## config.mk

```make
export PLATFORM = ihp-sg13g2
export DESIGN_NAME = ram_bist
export DESIGN_NICKNAME = d
export VERILOG_FILES = /design/src/rtl/ram_pkg.sv /design/src/rtl/ram_bist_cmp.sv /design/src/rtl/ram_bist.sv
export SDC_FILE = /design/constraint.sdc
export NUM_CORES = 1
export LEC_CHECK = 0
export ABC_AREA = 1
export BUFFER_PORTS_ARGS = -buffer_cell sg13g2_buf_2
export CAP_MARGIN = 10
export CORE_MARGIN = 22
export CORE_UTILIZATION = 25
export CTS_CLUSTER_DIAMETER = 100
export DETAILED_ROUTE_END_ITERATION = 8
export PLACE_DENSITY = 0.5
export SLEW_MARGIN = 30
export SYNTH_ARGS = -nofsm -noshare
export SYNTH_HDL_FRONTEND = slang
export SYNTH_SLANG_ARGS = --single-unit
```

## constraint.sdc

```tcl
create_clock -name clk -period 1.3 [get_ports clk]
set_input_delay 0.39 -clock clk [delete_from_list [all_inputs] [get_ports clk]]
set_output_delay 0.39 -clock clk [all_outputs]
set_load 0.02 [all_outputs]
```

## src/rtl/ram_pkg.sv

```systemverilog
// Shared definitions for the March C- RAM self-test: controller states,
// RAM operation encoding and per-element operation helpers.
package ram_pkg;

  typedef enum logic [3:0] {
    IDLE,
    M0,
    M1,
    M2,
    M3,
    M4,
    M5,
    DRAIN,
    DONE
  } march_state_e;

  typedef enum logic {
    OP_READ  = 1'b0,
    OP_WRITE = 1'b1
  } op_e;

  // One w0 element, four r/w elements, one read-only element: 10 ops per word.
  localparam int OPS_PER_WORD = 10;

  localparam logic [7:0] ERR_MAX = 8'hFF;

  function automatic int ops_per_test(input int depth);
    return OPS_PER_WORD * depth;
  endfunction

  // M0 only writes, M5 only reads; M1-M4 read on phase 0 and write on phase 1.
  function automatic op_e op_kind(input march_state_e s, input logic phase);
    op_e k;
    case (s)
      M0:             k = OP_WRITE;
      M1, M2, M3, M4: k = phase ? OP_WRITE : OP_READ;
      default:        k = OP_READ;
    endcase
    return k;
  endfunction

  // Data background for the op: the expected value for a read, the value
  // written for a write. 0 = all-zeros word, 1 = all-ones word.
  function automatic logic op_bit(input march_state_e s, input logic phase);
    logic b;
    case (s)
      M1, M3:  b = phase;
      M2, M4:  b = ~phase;
      default: b = 1'b0;
    endcase
    return b;
  endfunction

endpackage

```

## src/rtl/ram_bist_cmp.sv

```systemverilog
// Read-data checker: delays the expected word of each read by one cycle to
// line up with the registered RAM output, compares, captures the first
// mismatch and counts all mismatches with saturation.
module ram_bist_cmp
  import ram_pkg::*;
#(
  parameter int ADDR_WIDTH = 4,
  parameter int DATA_WIDTH = 8
) (
  input  logic                  clk,
  input  logic                  rst,
  input  logic                  clear,
  input  logic                  rd_vld,
  input  logic [ADDR_WIDTH-1:0] rd_addr,
  input  logic [DATA_WIDTH-1:0] rd_exp,
  input  logic [DATA_WIDTH-1:0] ram_dout,
  output logic [ADDR_WIDTH-1:0] fail_addr,
  output logic [DATA_WIDTH-1:0] fail_exp,
  output logic [DATA_WIDTH-1:0] fail_got,
  output logic [7:0]            err_count,
  output logic                  clean
);

  logic                  cmp_vld;
  logic [ADDR_WIDTH-1:0] cmp_addr;
  logic [DATA_WIDTH-1:0] cmp_exp;
  logic                  mismatch;

  assign mismatch = cmp_vld && (ram_dout != cmp_exp);

  // Includes the compare happening this cycle so the final read is counted.
  assign clean = (err_count == 8'd0) && !mismatch;

  // Hold the expected word while the RAM produces the read data.
  always_ff @(posedge clk or posedge rst) begin
    if (rst) begin
      cmp_vld  <= 1'b0;
      cmp_addr <= '0;
      cmp_exp  <= '0;
    end else if (clear) begin
      cmp_vld  <= 1'b0;
      cmp_addr <= '0;
      cmp_exp  <= '0;
    end else begin
      cmp_vld  <= rd_vld;
      cmp_addr <= rd_addr;
      cmp_exp  <= rd_exp;
    end
  end

  // First mismatch is kept; every mismatch bumps the counter up to ERR_MAX.
  always_ff @(posedge clk or posedge rst) begin
    if (rst) begin
      fail_addr <= '0;
      fail_exp  <= '0;
      fail_got  <= '0;
      err_count <= 8'd0;
    end else if (clear) begin
      fail_addr <= '0;
      fail_exp  <= '0;
      fail_got  <= '0;
      err_count <= 8'd0;
    end else if (mismatch) begin
      if (err_count == 8'd0) begin
        fail_addr <= cmp_addr;
        fail_exp  <= cmp_exp;
        fail_got  <= ram_dout;
      end
      if (err_count != ERR_MAX) begin
        err_count <= err_count + 8'd1;
      end
    end
  end

endmodule

```

## src/rtl/ram_bist.sv

```systemverilog
// March C- built-in self-test controller for a single-port RAM with a
// registered read port. One RAM op is issued per cycle from registered
// outputs; read data is checked by ram_bist_cmp.
//
//   state | meaning
//   IDLE  | waiting for start
//   M0    | up   w0
//   M1    | up   r0,w1 (phase 0 = read, phase 1 = write, same address)
//   M2    | up   r1,w0
//   M3    | down r0,w1
//   M4    | down r1,w0
//   M5    | down r0
//   DRAIN | last read in flight, final compare
//   DONE  | one-cycle done pulse, result latched
module ram_bist
  import ram_pkg::*;
#(
  parameter int ADDR_WIDTH = 4,
  parameter int DATA_WIDTH = 8,
  parameter int DEPTH      = 16
) (
  input  logic                  clk,
  input  logic                  rst,
  input  logic                  start,
  output logic                  ram_we,
  output logic [ADDR_WIDTH-1:0] ram_addr,
  output logic [DATA_WIDTH-1:0] ram_din,
  input  logic [DATA_WIDTH-1:0] ram_dout,
  output logic                  busy,
  output logic                  done,
  output logic                  pass,
  output logic [ADDR_WIDTH-1:0] fail_addr,
  output logic [DATA_WIDTH-1:0] fail_exp,
  output logic [DATA_WIDTH-1:0] fail_got,
  output logic [7:0]            err_count
);

  localparam logic [ADDR_WIDTH-1:0] LAST_A = ADDR_WIDTH'(DEPTH - 1);

  march_state_e          state;
  march_state_e          nxt_state;
  logic                  phase;
  logic                  nxt_phase;
  logic [ADDR_WIDTH-1:0] nxt_addr;
  logic                  rd_vld;
  logic                  accept;
  logic                  clean;

  assign accept = (state == IDLE) && start;

  // Sequence of (element, address, phase) for the op that follows the one
  // currently on the RAM port; ram_addr itself is the address counter.
  always_comb begin
    nxt_state = state;
    nxt_addr  = ram_addr;
    nxt_phase = 1'b0;
    case (state)
      M0: begin
        if (ram_addr == LAST_A) begin
          nxt_state = M1;
          nxt_addr  = '0;
        end else begin
          nxt_addr = ram_addr + 1'b1;
        end
      end
      M1, M2: begin
        if (!phase) begin
          nxt_phase = 1'b1;
        end else if (ram_addr == LAST_A) begin
          nxt_state = (state == M1) ? M2 : M3;
          nxt_addr  = (state == M1) ? '0 : LAST_A;
        end else begin
          nxt_addr = ram_addr + 1'b1;
        end
      end
      M3, M4: begin
        if (!phase) begin
          nxt_phase = 1'b1;
        end else if (ram_addr == '0) begin
          nxt_state = (state == M3) ? M4 : M5;
          nxt_addr  = LAST_A;
        end else begin
          nxt_addr = ram_addr - 1'b1;
        end
      end
      M5: begin
        if (ram_addr == '0) begin
          nxt_state = DRAIN;
        end else begin
          nxt_addr = ram_addr - 1'b1;
        end
      end
      default: begin
      end
    endcase
  end

  // Controller FSM; all RAM-side and status outputs are registered here.
  // For reads ram_din carries the expected word, which feeds the checker.
  always_ff @(posedge clk or posedge rst) begin
    if (rst) begin
      state    <= IDLE;
      phase    <= 1'b0;
      ram_we   <= 1'b0;
      ram_addr <= '0;
      ram_din  <= '0;
      rd_vld   <= 1'b0;
      busy     <= 1'b0;
      done     <= 1'b0;
      pass     <= 1'b0;
    end else begin
      done <= 1'b0;
      case (state)
        IDLE: begin
          if (start) begin
            state    <= M0;
            phase    <= 1'b0;
            ram_we   <= 1'b1;
            ram_addr <= '0;
            ram_din  <= '0;
            rd_vld   <= 1'b0;
            busy     <= 1'b1;
            pass     <= 1'b0;
          end
        end
        M0, M1, M2, M3, M4, M5: begin
          state    <= nxt_state;
          ram_addr <= nxt_addr;
          phase    <= nxt_phase;
          if (nxt_state == DRAIN) begin
            ram_we <= 1'b0;
            rd_vld <= 1'b0;
          end else begin
            ram_we  <= (op_kind(nxt_state, nxt_phase) == OP_WRITE);
            rd_vld  <= (op_kind(nxt_state, nxt_phase) == OP_READ);
            ram_din <= {DATA_WIDTH{op_bit(nxt_state, nxt_phase)}};
          end
        end
        DRAIN: begin
          state <= DONE;
          busy  <= 1'b0;
          done  <= 1'b1;
          pass  <= clean;
        end
        DONE: begin
          state <= IDLE;
        end
        default: begin
          state <= IDLE;
        end
      endcase
    end
  end

  ram_bist_cmp #(
    .ADDR_WIDTH(ADDR_WIDTH),
    .DATA_WIDTH(DATA_WIDTH)
  ) u_cmp (
    .clk      (clk),
    .rst      (rst),
    .clear    (accept),
    .rd_vld   (rd_vld),
    .rd_addr  (ram_addr),
    .rd_exp   (ram_din),
    .ram_dout (ram_dout),
    .fail_addr(fail_addr),
    .fail_exp (fail_exp),
    .fail_got (fail_got),
    .err_count(err_count),
    .clean    (clean)
  );

endmodule

```

# --- Word level (Yosys, flattened, before mapping) ---
# Cells that the tools add are included.
word_totals:
  register_bits: 63
  in_bits: 11
  out_inout_bits: 44
  word_cells: 124
classes:
  addsub: 3
  eq_ne: 22
  n_mux: 56
  n_bitwise: 2
  n_reduce_logical: 25
ops:
  columns: ["cell", "count"]
  rows:
  - ["$mux 8", 12]
  - ["$mux 4", 19]
  - ["$pmux 4 s4", 2]
  - ["$eq 4x3->1 const B", 7]
  - ["$eq 4x2->1 const B", 4]
  - ["$pmux 8 s2", 1]
  - ["$pmux 1 s2", 7]
  - ["$pmux 4 s3", 1]
  - ["$mux 1", 11]
  - ["$reduce_bool 2->1", 5]
  - ["$ne 3x3->1 const B", 3]
  - ["$add 8x1->8 const B", 1]
  - ["$eq 4x1->1 const B", 2]
  - ["$logic_not 4->1", 2]
  - ["$logic_not 8->1", 1]
  - ["$ne 8x8->1", 1]
  - ["$ne 8x8->1 const B", 1]
  - ["$pmux 4 s2", 1]
  - ["$reduce_and 2->1", 4]
  - ["$reduce_or 2->1", 4]
  - ["$reduce_or 4->1", 2]
  - ["$reduce_and 6->1", 1]
  - ["$reduce_or 6->1", 1]
  - ["$ne 5x3->1 const B", 1]
  - ["other kinds (10)", 14]

# --- Longest topological paths before layout ---
# Gate-level depths: netlist of run 1.
logic_depth:
  word_depth: 13
  depth_mapped: 11

# --- Cells and area by module ---
# A second synthesis of run 1 with hierarchy kept.
hier_totals:
  cells_unflattened: 362
  area_unflattened_um2: 5276.2
modules_own_cells:
  columns: ["mod", "instances", "cells_per_inst", "area_per_inst_um2"]
  rows:
  - ["ram_bist_cmp", 1, 233, 3607.0]
  - ["ram_bist", 1, 129, 1669.2]

# --- Worst setup path after synthesis of run 1 ---
# No wires, ideal clock.
synth_path:
  path_kind: "input port to flip-flop"
  start: "input port ram_dout[6]"
  end: "register u_cmp.fail_exp[6]"
  arrival_ns: 1.041
  required_ns: 1.182
  setup_slack_ns: 0.141
  cell_stages: 7
  path_buffers: 1
  path_cell_list: "nor4_1 > and3_1 > nor3_2 > nor2_2 > buf_4 > nand2_1 > nand2_1"
synth_between:
  elab_chain_len: 4
synth_rtl:
  columns: ["element", "line_no", "rtl"]
  rows:
  - ["start, declared", "ram_bist.sv:28", "input logic [DATA_WIDTH-1:0] ram_dout,"]
  - ["$ne 8x8->1", "ram_bist_cmp.sv:29", "assign mismatch = cmp_vld && (ram_dout != cmp_exp);"]
  - ["$logic_and 1x1->1", "ram_bist_cmp.sv:29", null]
  - ["$reduce_bool 2->1 (no source line)", null, null]
  - ["$reduce_and 2->1 (no source line)", null, null]
  - ["end signal, assigned", "ram_bist_cmp.sv:66", "fail_exp <= cmp_exp;"]
  - ["end, declared", "ram_bist_cmp.sv:18", "output logic [DATA_WIDTH-1:0] fail_exp,"]
# Every way passes these cells.
# A chain may end at the register's enable or synchronous reset.

# --- Final worst setup path of run 1 ---
layout_path:
  start: "register u_cmp.err_count[3]"
  end: "register u_cmp.fail_got[1]"
layout_between:
  elab_chain_len: 3
layout_rtl:
  columns: ["element", "line_no", "rtl"]
  rows:
  - ["start, declared", "ram_bist_cmp.sv:20", "output logic [7:0] err_count,"]
  - ["start signal, assigned", "ram_bist_cmp.sv:70", "err_count <= err_count + 8'd1;"]
  - ["$logic_not 8->1", "ram_bist_cmp.sv:64", "if (err_count == 8'd0) begin"]
  - ["$reduce_bool 2->1 (no source line)", null, null]
  - ["$reduce_and 2->1 (no source line)", null, null]
  - ["end signal, assigned", "ram_bist_cmp.sv:67", "fail_got <= ram_dout;"]
  - ["end, declared", "ram_bist_cmp.sv:19", "output logic [DATA_WIDTH-1:0] fail_got,"]
# Every way passes these cells.

==> impl_results.md, run 1 <==
* CTS tree: done
* Area Overhead vs Synth at 24.0%
* Antenna diode count at 0
* DPL Wire Length at 6790 um
* Power Dens Cells at 570 mW/mm^2
* Core footprint at 0.0157 sq mm
* RR Startpoint: u_cmp.err_count[3]
* Register bit total from synthesis at 42
* Main combinational cell family by area after synthesis: simple AND/OR/NAND/NOR gates
* Kind of critical path: reg2reg
* Status: complete, no violations
* Worst-path fanout max at 7
* Final period utilization at 92.7%
* First-pass GRT wire length at 13100 um
* Largest cells by area after synthesis: dfrbpq_1 (52%), nand2_1 (10%), nand3_1 (6.8%)
* Slew @ Worst Pin at 0.297 ns
* Gp weighted congestion at 0.518
* FP Rows at 33
* Max-fanout violation count at 0
* Mapped Avg Cell Area at 14.9 sq um
* Endpoint class of the critical path: register
* DRC Markers at 0
* Hold Path Class: reg2reg
* Cts-stage hold buffer count at 0
* Internal power at 2240 uW
* Max IR drop VDD at 0.00835 V
* Die Y-Extent at 170 um
* Endpoints failing setup at 0
* Max Transition Viols Final at 0
* Psw at 571 uW
* Area occupied by multi-input gates at 0.00162 sq mm
* Share of layout cells above drive strength 1 at 29.6%
* Max Cap Viol at 0
* Post-synthesis simple-gate area fraction at 32.8%
* Post-synth top flop: dfrbpq_1
* XOR/XNOR Fraction of Synth Area at 1.46%
* Hold depth at 2
* First-pass DRT Iterations at 4
* Sw frac at 20.3%
* Sequential share of the synthesized area at 51.7%
* DRT iter0 DRCs at 66
* CTS buffer count at 9
* Vias per cell at 5.36
* Largest net degree at the start of global routing at 9
* Initial antenna violation count at 0
* YS warnings at 1
* Comb pwr share at 13.2%
* FF/Latch Area at 0.00206 sq mm
* Post-synth top area cell: dfrbpq_1
* Mux cell area share after synthesis at 0%
* Power, Total at 2810 uW
* Count leader, synth: nand2_1
* # Taps at 0
* Clock network fraction of design power at 20.8%
* Reg-to-reg critical path endpoint: u_cmp.fail_got[1]
* Worst skew pair latency at 0.23 ns
* # nets final at 369
* Fmax at 830 MHz
* Top Ports at 55
* # H-tree levels at 3
* Layout Skew at 0.00783 ns
* Clk Tree Root Cell: buf_4
* Fill count at 1104
* Final instance area at 0.00494 sq mm
* Worst path required time at 1.41 ns
* CTS max path bufs at 2
* Leakage at 0.685 uW
* Cell Area, Synth at 0.00398 sq mm
* Final Hold Vio Count at 0
* Minimum clock period at 1.21 ns
* Initial Utilization at 25.4%
* Placed cell area at 0.00470 sq mm
* Startpoint Class: register
* Post-Syn Instances at 267
* Global-route usage over all layers at 4.12%
* Worst Setup SP: u_cmp.err_count[3]
* CP endpoint: u_cmp.fail_got[1]
* DR vias at 1941
* Routed Antenna Nets at 0
* Width of the die at 170 um
* Clock sink total at 42
* Crit path arrival time at 1.32 ns
* Gr ovfl total at 0
* Clk pin slew, worst setup/hold paths at 0.05 ns
* Die area at 0.0290 sq mm
* Post-synth net total at 278
* Compound-cell area share of the yosys netlist at 6.38%
* Reg power frac at 66.0%
* Routed wire per std cell at 23.3 um
* Flop2flop setup slack at 0.09 ns
* Slew HR at 88.1%
* Library cells used by synthesis at 28
* Post-synth top cells: nand2_1 (56), dfrbpq_1 (42), nand3_1 (30)
* I/O Buffers at 54
* Final wirelength at 8450 um
* Vias in the first global route at 2060
* Top cell type's share of synthesized area at 51.7%
* R2R cell count at 8
* Unrepaired setup endpoints after global routing: yes
[routing by layer]
layer	GRT usage (%)	wire, um
Metal2	9.90	4530
Metal3	6.91	3860
Metal5	0	0
Metal4	0	52
[area by class of cell]
class                   count  share of cell area (%)
flip-flops and latches     42                    41.8
inverters                  26                    3.42
multi-input cells         181                    32.9
clock inverters             6                   0.662
clock buffers               9                    2.65
repair buffers             98                    18.6
[stage by stage]
step	setup TNS, ns	util (%)	hold WS, ns	std cells	worst slack, ns
finish	0	31.5	0.285	362	0.0945
global route	-0.00738	31.5	0.298	362	-0.00738
CTS	0	31.0	0.293	355	0.0538
detailed placement	-0.0119	29.9	0.278	340	-0.0119
global placement	-0.00585	29.9	0.274	340	-0.00585
floorplan	0	-	0.257	267	0.141
[flip-flops by register name, indices dropped and copies added (netlist names), 4 cells and up]
name / flops
u_cmp.err_count: 8
u_cmp.fail_got: 8
ram_addr: 4
state: 4
u_cmp.cmp_addr: 4
u_cmp.fail_addr: 4
[cell families after synthesis]
family	count (synthesis)
and+or+nand+nor	150
buffers and inverters	44
AOI/OAI and AO/OA	27
DFF	42
xor gates and xnor gates	4
[power by group through the flow]
stage / logic (uW) / registers (uW) / clock network [uW]
floorplan: 148 / 1930 / 0
global placement: 372 / 1870 / 0
detailed placement: 371 / 1870 / 0
CTS: 375 / 1850 / 611
global route: 412 / 1870 / 661
finish: 372 / 1860 / 585
[worst min-delay path by stage]
stage	start	to	slack [ns]
final	u_cmp.cmp_addr[3]	u_cmp.fail_addr[3]	0.29
after CTS	u_cmp.fail_got[7]	u_cmp.fail_got[7]	0.29
after global placement	rd_vld	u_cmp.cmp_vld	0.27
after floorplan	rd_vld	u_cmp.cmp_vld	0.26
after detailed placement	u_cmp.cmp_addr[3]	u_cmp.fail_addr[3]	0.28
after global routing	u_cmp.cmp_addr[3]	u_cmp.fail_addr[3]	0.30
[worst max-delay path, cell delays in order (launching register included)]
cell and delay, ns:
dfrbpq_2 0.19, nor4_1 0.19, nand4_1 0.14, buf_2 0.12, nor3_2 0.12, buf_2 0.13
buf_8 0.08, nand3_1 0.07, nand2_1 0.05
[placed cells by master (no fill, tap or decap), drive strengths merged]
cell type  count
nor4           3
inv           32
xnor2          4
nand4          8
nand2b         4
buf          107
nor2          24
a21oi         11
or2            1
and3           1
dfrbpq        42
nand3b         2
a21o           1
nand3         30
o21ai         15
nor3          10
nand2         62
nor2b          5
[what timing repair did]
item | CTS | global route
endpoints found under the setup margin | 0 | 17
resized for setup | 0 | 8
setup buffers | 0 | 7
Note: power is estimated with default switching activity, not from simulation.
==> run 2: changes to the inputs <==
--- a/config.mk
+++ b/config.mk
@@ -9,10 +9,10 @@
 export BUFFER_PORTS_ARGS = -buffer_cell sg13g2_buf_2
 export CAP_MARGIN = 10
 export CORE_MARGIN = 22
-export CORE_UTILIZATION = 25
+export CORE_UTILIZATION = 49
 export CTS_CLUSTER_DIAMETER = 100
 export DETAILED_ROUTE_END_ITERATION = 8
-export PLACE_DENSITY = 0.5
+export PLACE_DENSITY = 0.83
 export SLEW_MARGIN = 30
 export SYNTH_ARGS = -nofsm -noshare
 export SYNTH_HDL_FRONTEND = slang
==> impl_results.md, run 2 (synthesized netlist as in run 1, its figures left out) <==
* Status: complete, no violations
* Cts-stage hold buffer count at 0
* Slew @ Worst Pin at 0.286 ns
* Final wirelength at 8140 um
* Clk pin slew, worst setup/hold paths at 0.05 ns
* Die Y-Extent at 134 um
* Final core occ at 62.3%
* Gr busiest metal: Metal2
* Final Hold Vio Count at 0
* Vias per cell at 5.69
* CTS max path bufs at 2
* Minimum clock period at 1.26 ns
* Max Cap Viol at 0
* Clock sink total at 42
* Fill count at 410
* Max-fanout violation count at 0
* Routed wire per std cell at 22.4 um
* Endpoint class of the critical path: register
* Hold Path Class: reg2reg
* Initial antenna violation count at 0
* I/O Buffers at 54
* FP Rows at 23
* Initial Utilization at 51.0%
* Antenna diode count at 0
* Pre-CTS WS at -0.0463 ns
* Gr ovfl total at 0
* Vias in the first global route at 2003
* Routed Antenna Nets at 0
* Area Overhead vs Synth at 22.2%
* Crit path arrival time at 1.37 ns
* Largest net degree at the start of global routing at 9
* Sw frac at 19.8%
* Max IR drop VDD at 0.00471 V
* Most common cell after layout, fill and taps aside: buf_2
* Clock network fraction of design power at 19.9%
* FF/Latch Area at 0.00206 sq mm
* First-pass DRT Iterations at 4
* # Taps at 0
* Psw at 551 uW
* DRT iter0 DRCs at 96
* Worst skew pair latency at 0.22 ns
* Endpoints failing setup at 0
* Die area at 0.0180 sq mm
* First-pass GRT wire length at 12300 um
* Slew HR at 88.6%
* Power Dens Cells at 572 mW/mm^2
* Fmax at 793 MHz
* CTS buffer count at 9
* Area occupied by multi-input gates at 0.00162 sq mm
* Reg power frac at 66.5%
* Leakage at 0.211 uW
* GR Layer Usage Metal4 at 0%
* Comb pwr share at 13.6%
* Final WS setup at 0.0382 ns
* Layout Skew at 0.00527 ns
* # nets final at 371
* Width of the die at 134 um
* DPL Wire Length at 6500 um
* Startpoint Class: register
* Max Transition Viols Final at 0
* Worst-path fanout max at 6
* CTS tree: done
* Power, Total at 2780 uW
* Most frequent cells in the layout: buf_2 (57), nand2_1 (56), dfrbpq_1 (42)
* DR vias at 2072
* GRT Metal2 Usage at 16.0%
* Top Ports at 55
* DRC Markers at 0
* Largest regs: u_cmp.err_count: 8 flops, u_cmp.fail_got: 8 flops
* Clk Tree Root Cell: buf_4
* GR Util Metal3 at 9.59%
* Core footprint at 0.00780 sq mm
* Global-route usage over all layers at 6.20%
* Worst path required time at 1.41 ns
* Share of layout cells above drive strength 1 at 25.8%
* # H-tree levels at 3
* Flop2flop setup slack at 0.04 ns
* Final period utilization at 97.1%
* Kind of critical path: reg2reg
* Internal power at 2230 uW
* Gp weighted congestion at 0.594
[run 2: changes by cell type in the layout (fill, tap and decap cells not counted), moves of 3 or more]
cell / previous run / this run
buf_1: 31 / 41
buf_8: 5 / 1
dfrbpq_1: 38 / 42
dfrbpq_2: 4 / 0
buf_2: 60 / 57
[run 2: worst max-delay path, cell delays in order (launching register included)]
cell and delay [ns]:
dfrbpq_1 0.22, nand3_1 0.16, nor2_2 0.16, buf_1 0.11, nor2b_1 0.05, nor2_1 0.10, nand4_1 0.19, nand2_1 0.08
nand2_1 0.05, nand2_1 0.03
[run 2: path summary, 6_finish.rpt]
path / endpoint / cells past startpoint / from
worst min-delay path: u_cmp.fail_addr[3] / 2 / u_cmp.cmp_addr[3]
worst min register to register: u_cmp.fail_addr[3] / 2 / u_cmp.cmp_addr[3]
worst max register to register: rd_vld / 9 / ram_addr[1]
min in group asynchronous: u_cmp.cmp_exp[6] / 3 / rst
max in group asynchronous: u_cmp.err_count[2] / 3 / rst
worst max-delay path: rd_vld / 9 / ram_addr[1]
[run 2: what timing repair did]
| action | 4_1_cts | 5_1_grt |
|---|---|---|
| endpoints found under the setup margin | 0 | 20 |
| setup buffers | 0 | 12 |
| resized for setup | 0 | 3 |
[run 2: area by class of cell]
| class | count | area share (%) |
|---|---|---|
| flip-flops and latches | 42 | 42.3 |
| inverters | 26 | 3.43 |
| multi-input cells | 181 | 33.4 |
| repair buffers | 100 | 17.5 |
| clock inverters | 6 | 0.672 |
| clock buffers | 9 | 2.69 |
[run 2: stage by stage]
stage	instance area, sq um	TNS, ns	cells	hold slack [ns]
after floorplan	3980	0	267	0.257
after global placement	4600	-0.130	337	0.268
after detailed placement	4600	-0.268	337	0.273
after CTS	4770	0	352	0.286
after global routing	4860	-0.128	364	0.302
final	4860	0	364	0.283
[run 2: layer usage]
layer	wire [um]	up-vias
Metal1	-	1095
Metal2	4290	913
Metal3	3540	61
Metal4	294	3
Metal5	13	-
[run 2: power by group through the flow]
stage	clock, uW	sequential [uW]	combinational, uW
2_1_floorplan	0	1930	148
5_1_grt	608	1850	410
6_report	553	1850	378
4_1_cts	572	1850	380
3_5_place_dp	0	1870	376
3_3_place_gp	0	1870	360
==> run 3: changes to the inputs <==
--- a/config.mk
+++ b/config.mk
@@ -8,11 +8,13 @@
 export ABC_AREA = 1
 export BUFFER_PORTS_ARGS = -buffer_cell sg13g2_buf_2
 export CAP_MARGIN = 10
+export CORE_ASPECT_RATIO = 1.25
 export CORE_MARGIN = 22
 export CORE_UTILIZATION = 49
 export CTS_CLUSTER_DIAMETER = 100
 export DETAILED_ROUTE_END_ITERATION = 8
 export PLACE_DENSITY = 0.83
+export SKIP_LAST_GASP = 1
 export SLEW_MARGIN = 30
 export SYNTH_ARGS = -nofsm -noshare
 export SYNTH_HDL_FRONTEND = slang
==> impl_results.md, run 3 (synthesized netlist as in run 1, its figures left out) <==
* # Taps at 0
* CTS tree: done
* Share of layout cells above drive strength 1 at 27.9%
* Gr busiest metal: Metal2
* Top Ports at 55
* Endpoints failing setup at 0
* Max Transition Viols Final at 0
* Fmax at 829 MHz
* Placed cell area at 0.00460 sq mm
* Metal2 WL at 4200 um
* R2R cell count at 12
* Width of the die at 125 um
* Routed wire per std cell at 22.1 um
* Routed Antenna Nets at 0
* DPL Wire Length at 6310 um
* I/O Buffers at 54
* Max IR drop VDD at 0.00368 V
* Gp weighted congestion at 0.601
* # H-tree levels at 3
* Initial Utilization at 50.5%
* Minimum clock period at 1.21 ns
* Max-fanout violation count at 0
* FP Rows at 26
* Slew HR at 88.8%
* Final period utilization at 92.8%
* Worst path required time at 1.41 ns
* Most common cell after layout, fill and taps aside: buf_2
* Vias per cell at 5.68
* Largest net degree at the start of global routing at 9
* Layout Skew at 0.00570 ns
* Vias in the first global route at 1938
* Kind of critical path: reg2reg
* Final instance area at 0.00485 sq mm
* CTS max path bufs at 2
* Final wirelength at 7900 um
* Global-route usage over all layers at 6.08%
* Leakage at 0.217 uW
* Hold depth at 1
* Die Y-Extent at 145 um
* First-pass GRT wire length at 12300 um
* Hold Path Class: reg2reg
* Antenna diode count at 0
* GRT Metal2 Usage at 16.1%
* Crit path arrival time at 1.31 ns
* Final Hold Vio Count at 0
* DRC Markers at 0
* Clk Tree Root Cell: buf_4
* GR Util Metal3 at 8.80%
* Routed wl Metal4 at 446 um
* DRT iter0 DRCs at 113
* CTS buffer count at 9
* # nets final at 365
* Power Dens Cells at 581 mW/mm^2
* Die area at 0.0180 sq mm
* Most frequent cells in the layout: buf_2 (60), nand2_1 (56), dfrbpq_1 (40)
* DR vias at 2033
* Status: complete, no violations
* Startpoint Class: register
* Worst-path fanout max at 8
* Fill count at 412
* Worst skew pair latency at 0.22 ns
* Final WS setup at 0.0930 ns
* Pre-CTS WS at -0.0331 ns
* First-pass DRT Iterations at 4
* Clk pin slew, worst setup/hold paths at 0.05 ns
* Max Cap Viol at 0
* Largest regs: u_cmp.err_count: 8 flops, u_cmp.fail_got: 8 flops
* Core footprint at 0.00788 sq mm
* Unrepaired setup endpoints after global routing: no
* Initial antenna violation count at 0
* Routed wl Metal3 at 3260 um
* Endpoint class of the critical path: register
* Gr ovfl total at 0
* GR Layer Usage Metal4 at 0.386%
* Clock sink total at 42
* Cts-stage hold buffer count at 0
* Slew @ Worst Pin at 0.282 ns
* Area Overhead vs Synth at 21.9%
-- run 3: cell count changes in the layout (fill, tap and decap cells not counted) --
cell and change:
buf_1 -10, buf_2 +3, buf_8 +1, dfrbpq_1 -2, dfrbpq_2 +2, nor2_1 +1
nor2_2 -1, nor4_1 -1, nor4_2 +1
-- run 3: worst paths after layout --
path | endpoint | slack (ns) | start
min reg2reg | u_cmp.cmp_vld | 0.28 | rd_vld
min | u_cmp.cmp_vld | 0.28 | rd_vld
max in group asynchronous | u_cmp.fail_got[4] | 0.60 | rst
max | u_cmp.err_count[5] | 0.09 | u_cmp.err_count[1]
min in group asynchronous | u_cmp.cmp_exp[6] | 0.41 | rst
max reg2reg | u_cmp.err_count[5] | 0.09 | u_cmp.err_count[1]
-- run 3: repair_timing --
item | CTS | global route
pin swaps | 1 | 3
gates resized for setup | 0 | 5
endpoints found under the setup margin | 2 | 11
setup buffers | 2 | 7
-- run 3: area by class of cell --
type                            instances  area, sq um  share of cell area [%]
Clock inverter                          6         32.7                   0.673
Clock buffer                            9          131                    2.69
Multi-Input combinational cell        181         1630                    33.6
Sequential cell                        42         2060                    42.5
Timing Repair Buffer                   94          831                    17.1
Inverter                               26          167                    3.44
-- run 3: power breakdown --
group	internal, uW	switching [uW]
Combinational	167	237
Sequential	1810	41.7
Clock	268	292
Total	2250	571
-- run 3: metal layers --
metal,up-vias,part of all wire [%]
Metal5,-,0
Metal1,1079,-
Metal3,78,41
Metal4,0,5.6
Metal2,876,53
-- run 3: critical path, stage by stage (launching register included) --
cell	delay [ns]
dfrbpq_1	0.22
nand2_2	0.10
nor3_2	0.13
nand2_2	0.06
nor2b_2	0.08
nand2_2	0.08
nor2_2	0.06
nor3_2	0.05
buf_8	0.09
inv_4	0.04
nand2_1	0.08
nand2_1	0.05
nand2_1	0.05
-- run 3: stage by stage --
stage               hold WS, ns  util, %  setup TNS, ns  total power, uW  instances
detailed placement        0.266     58.4        -0.0596             2240        334
global placement          0.267     58.4              0             2230        334
floorplan                 0.257        -              0             2080        267
CTS                       0.279     60.7              0             2800        351
global route              0.292     61.6              0             2920        358
finish                    0.278     61.6              0             2820        358
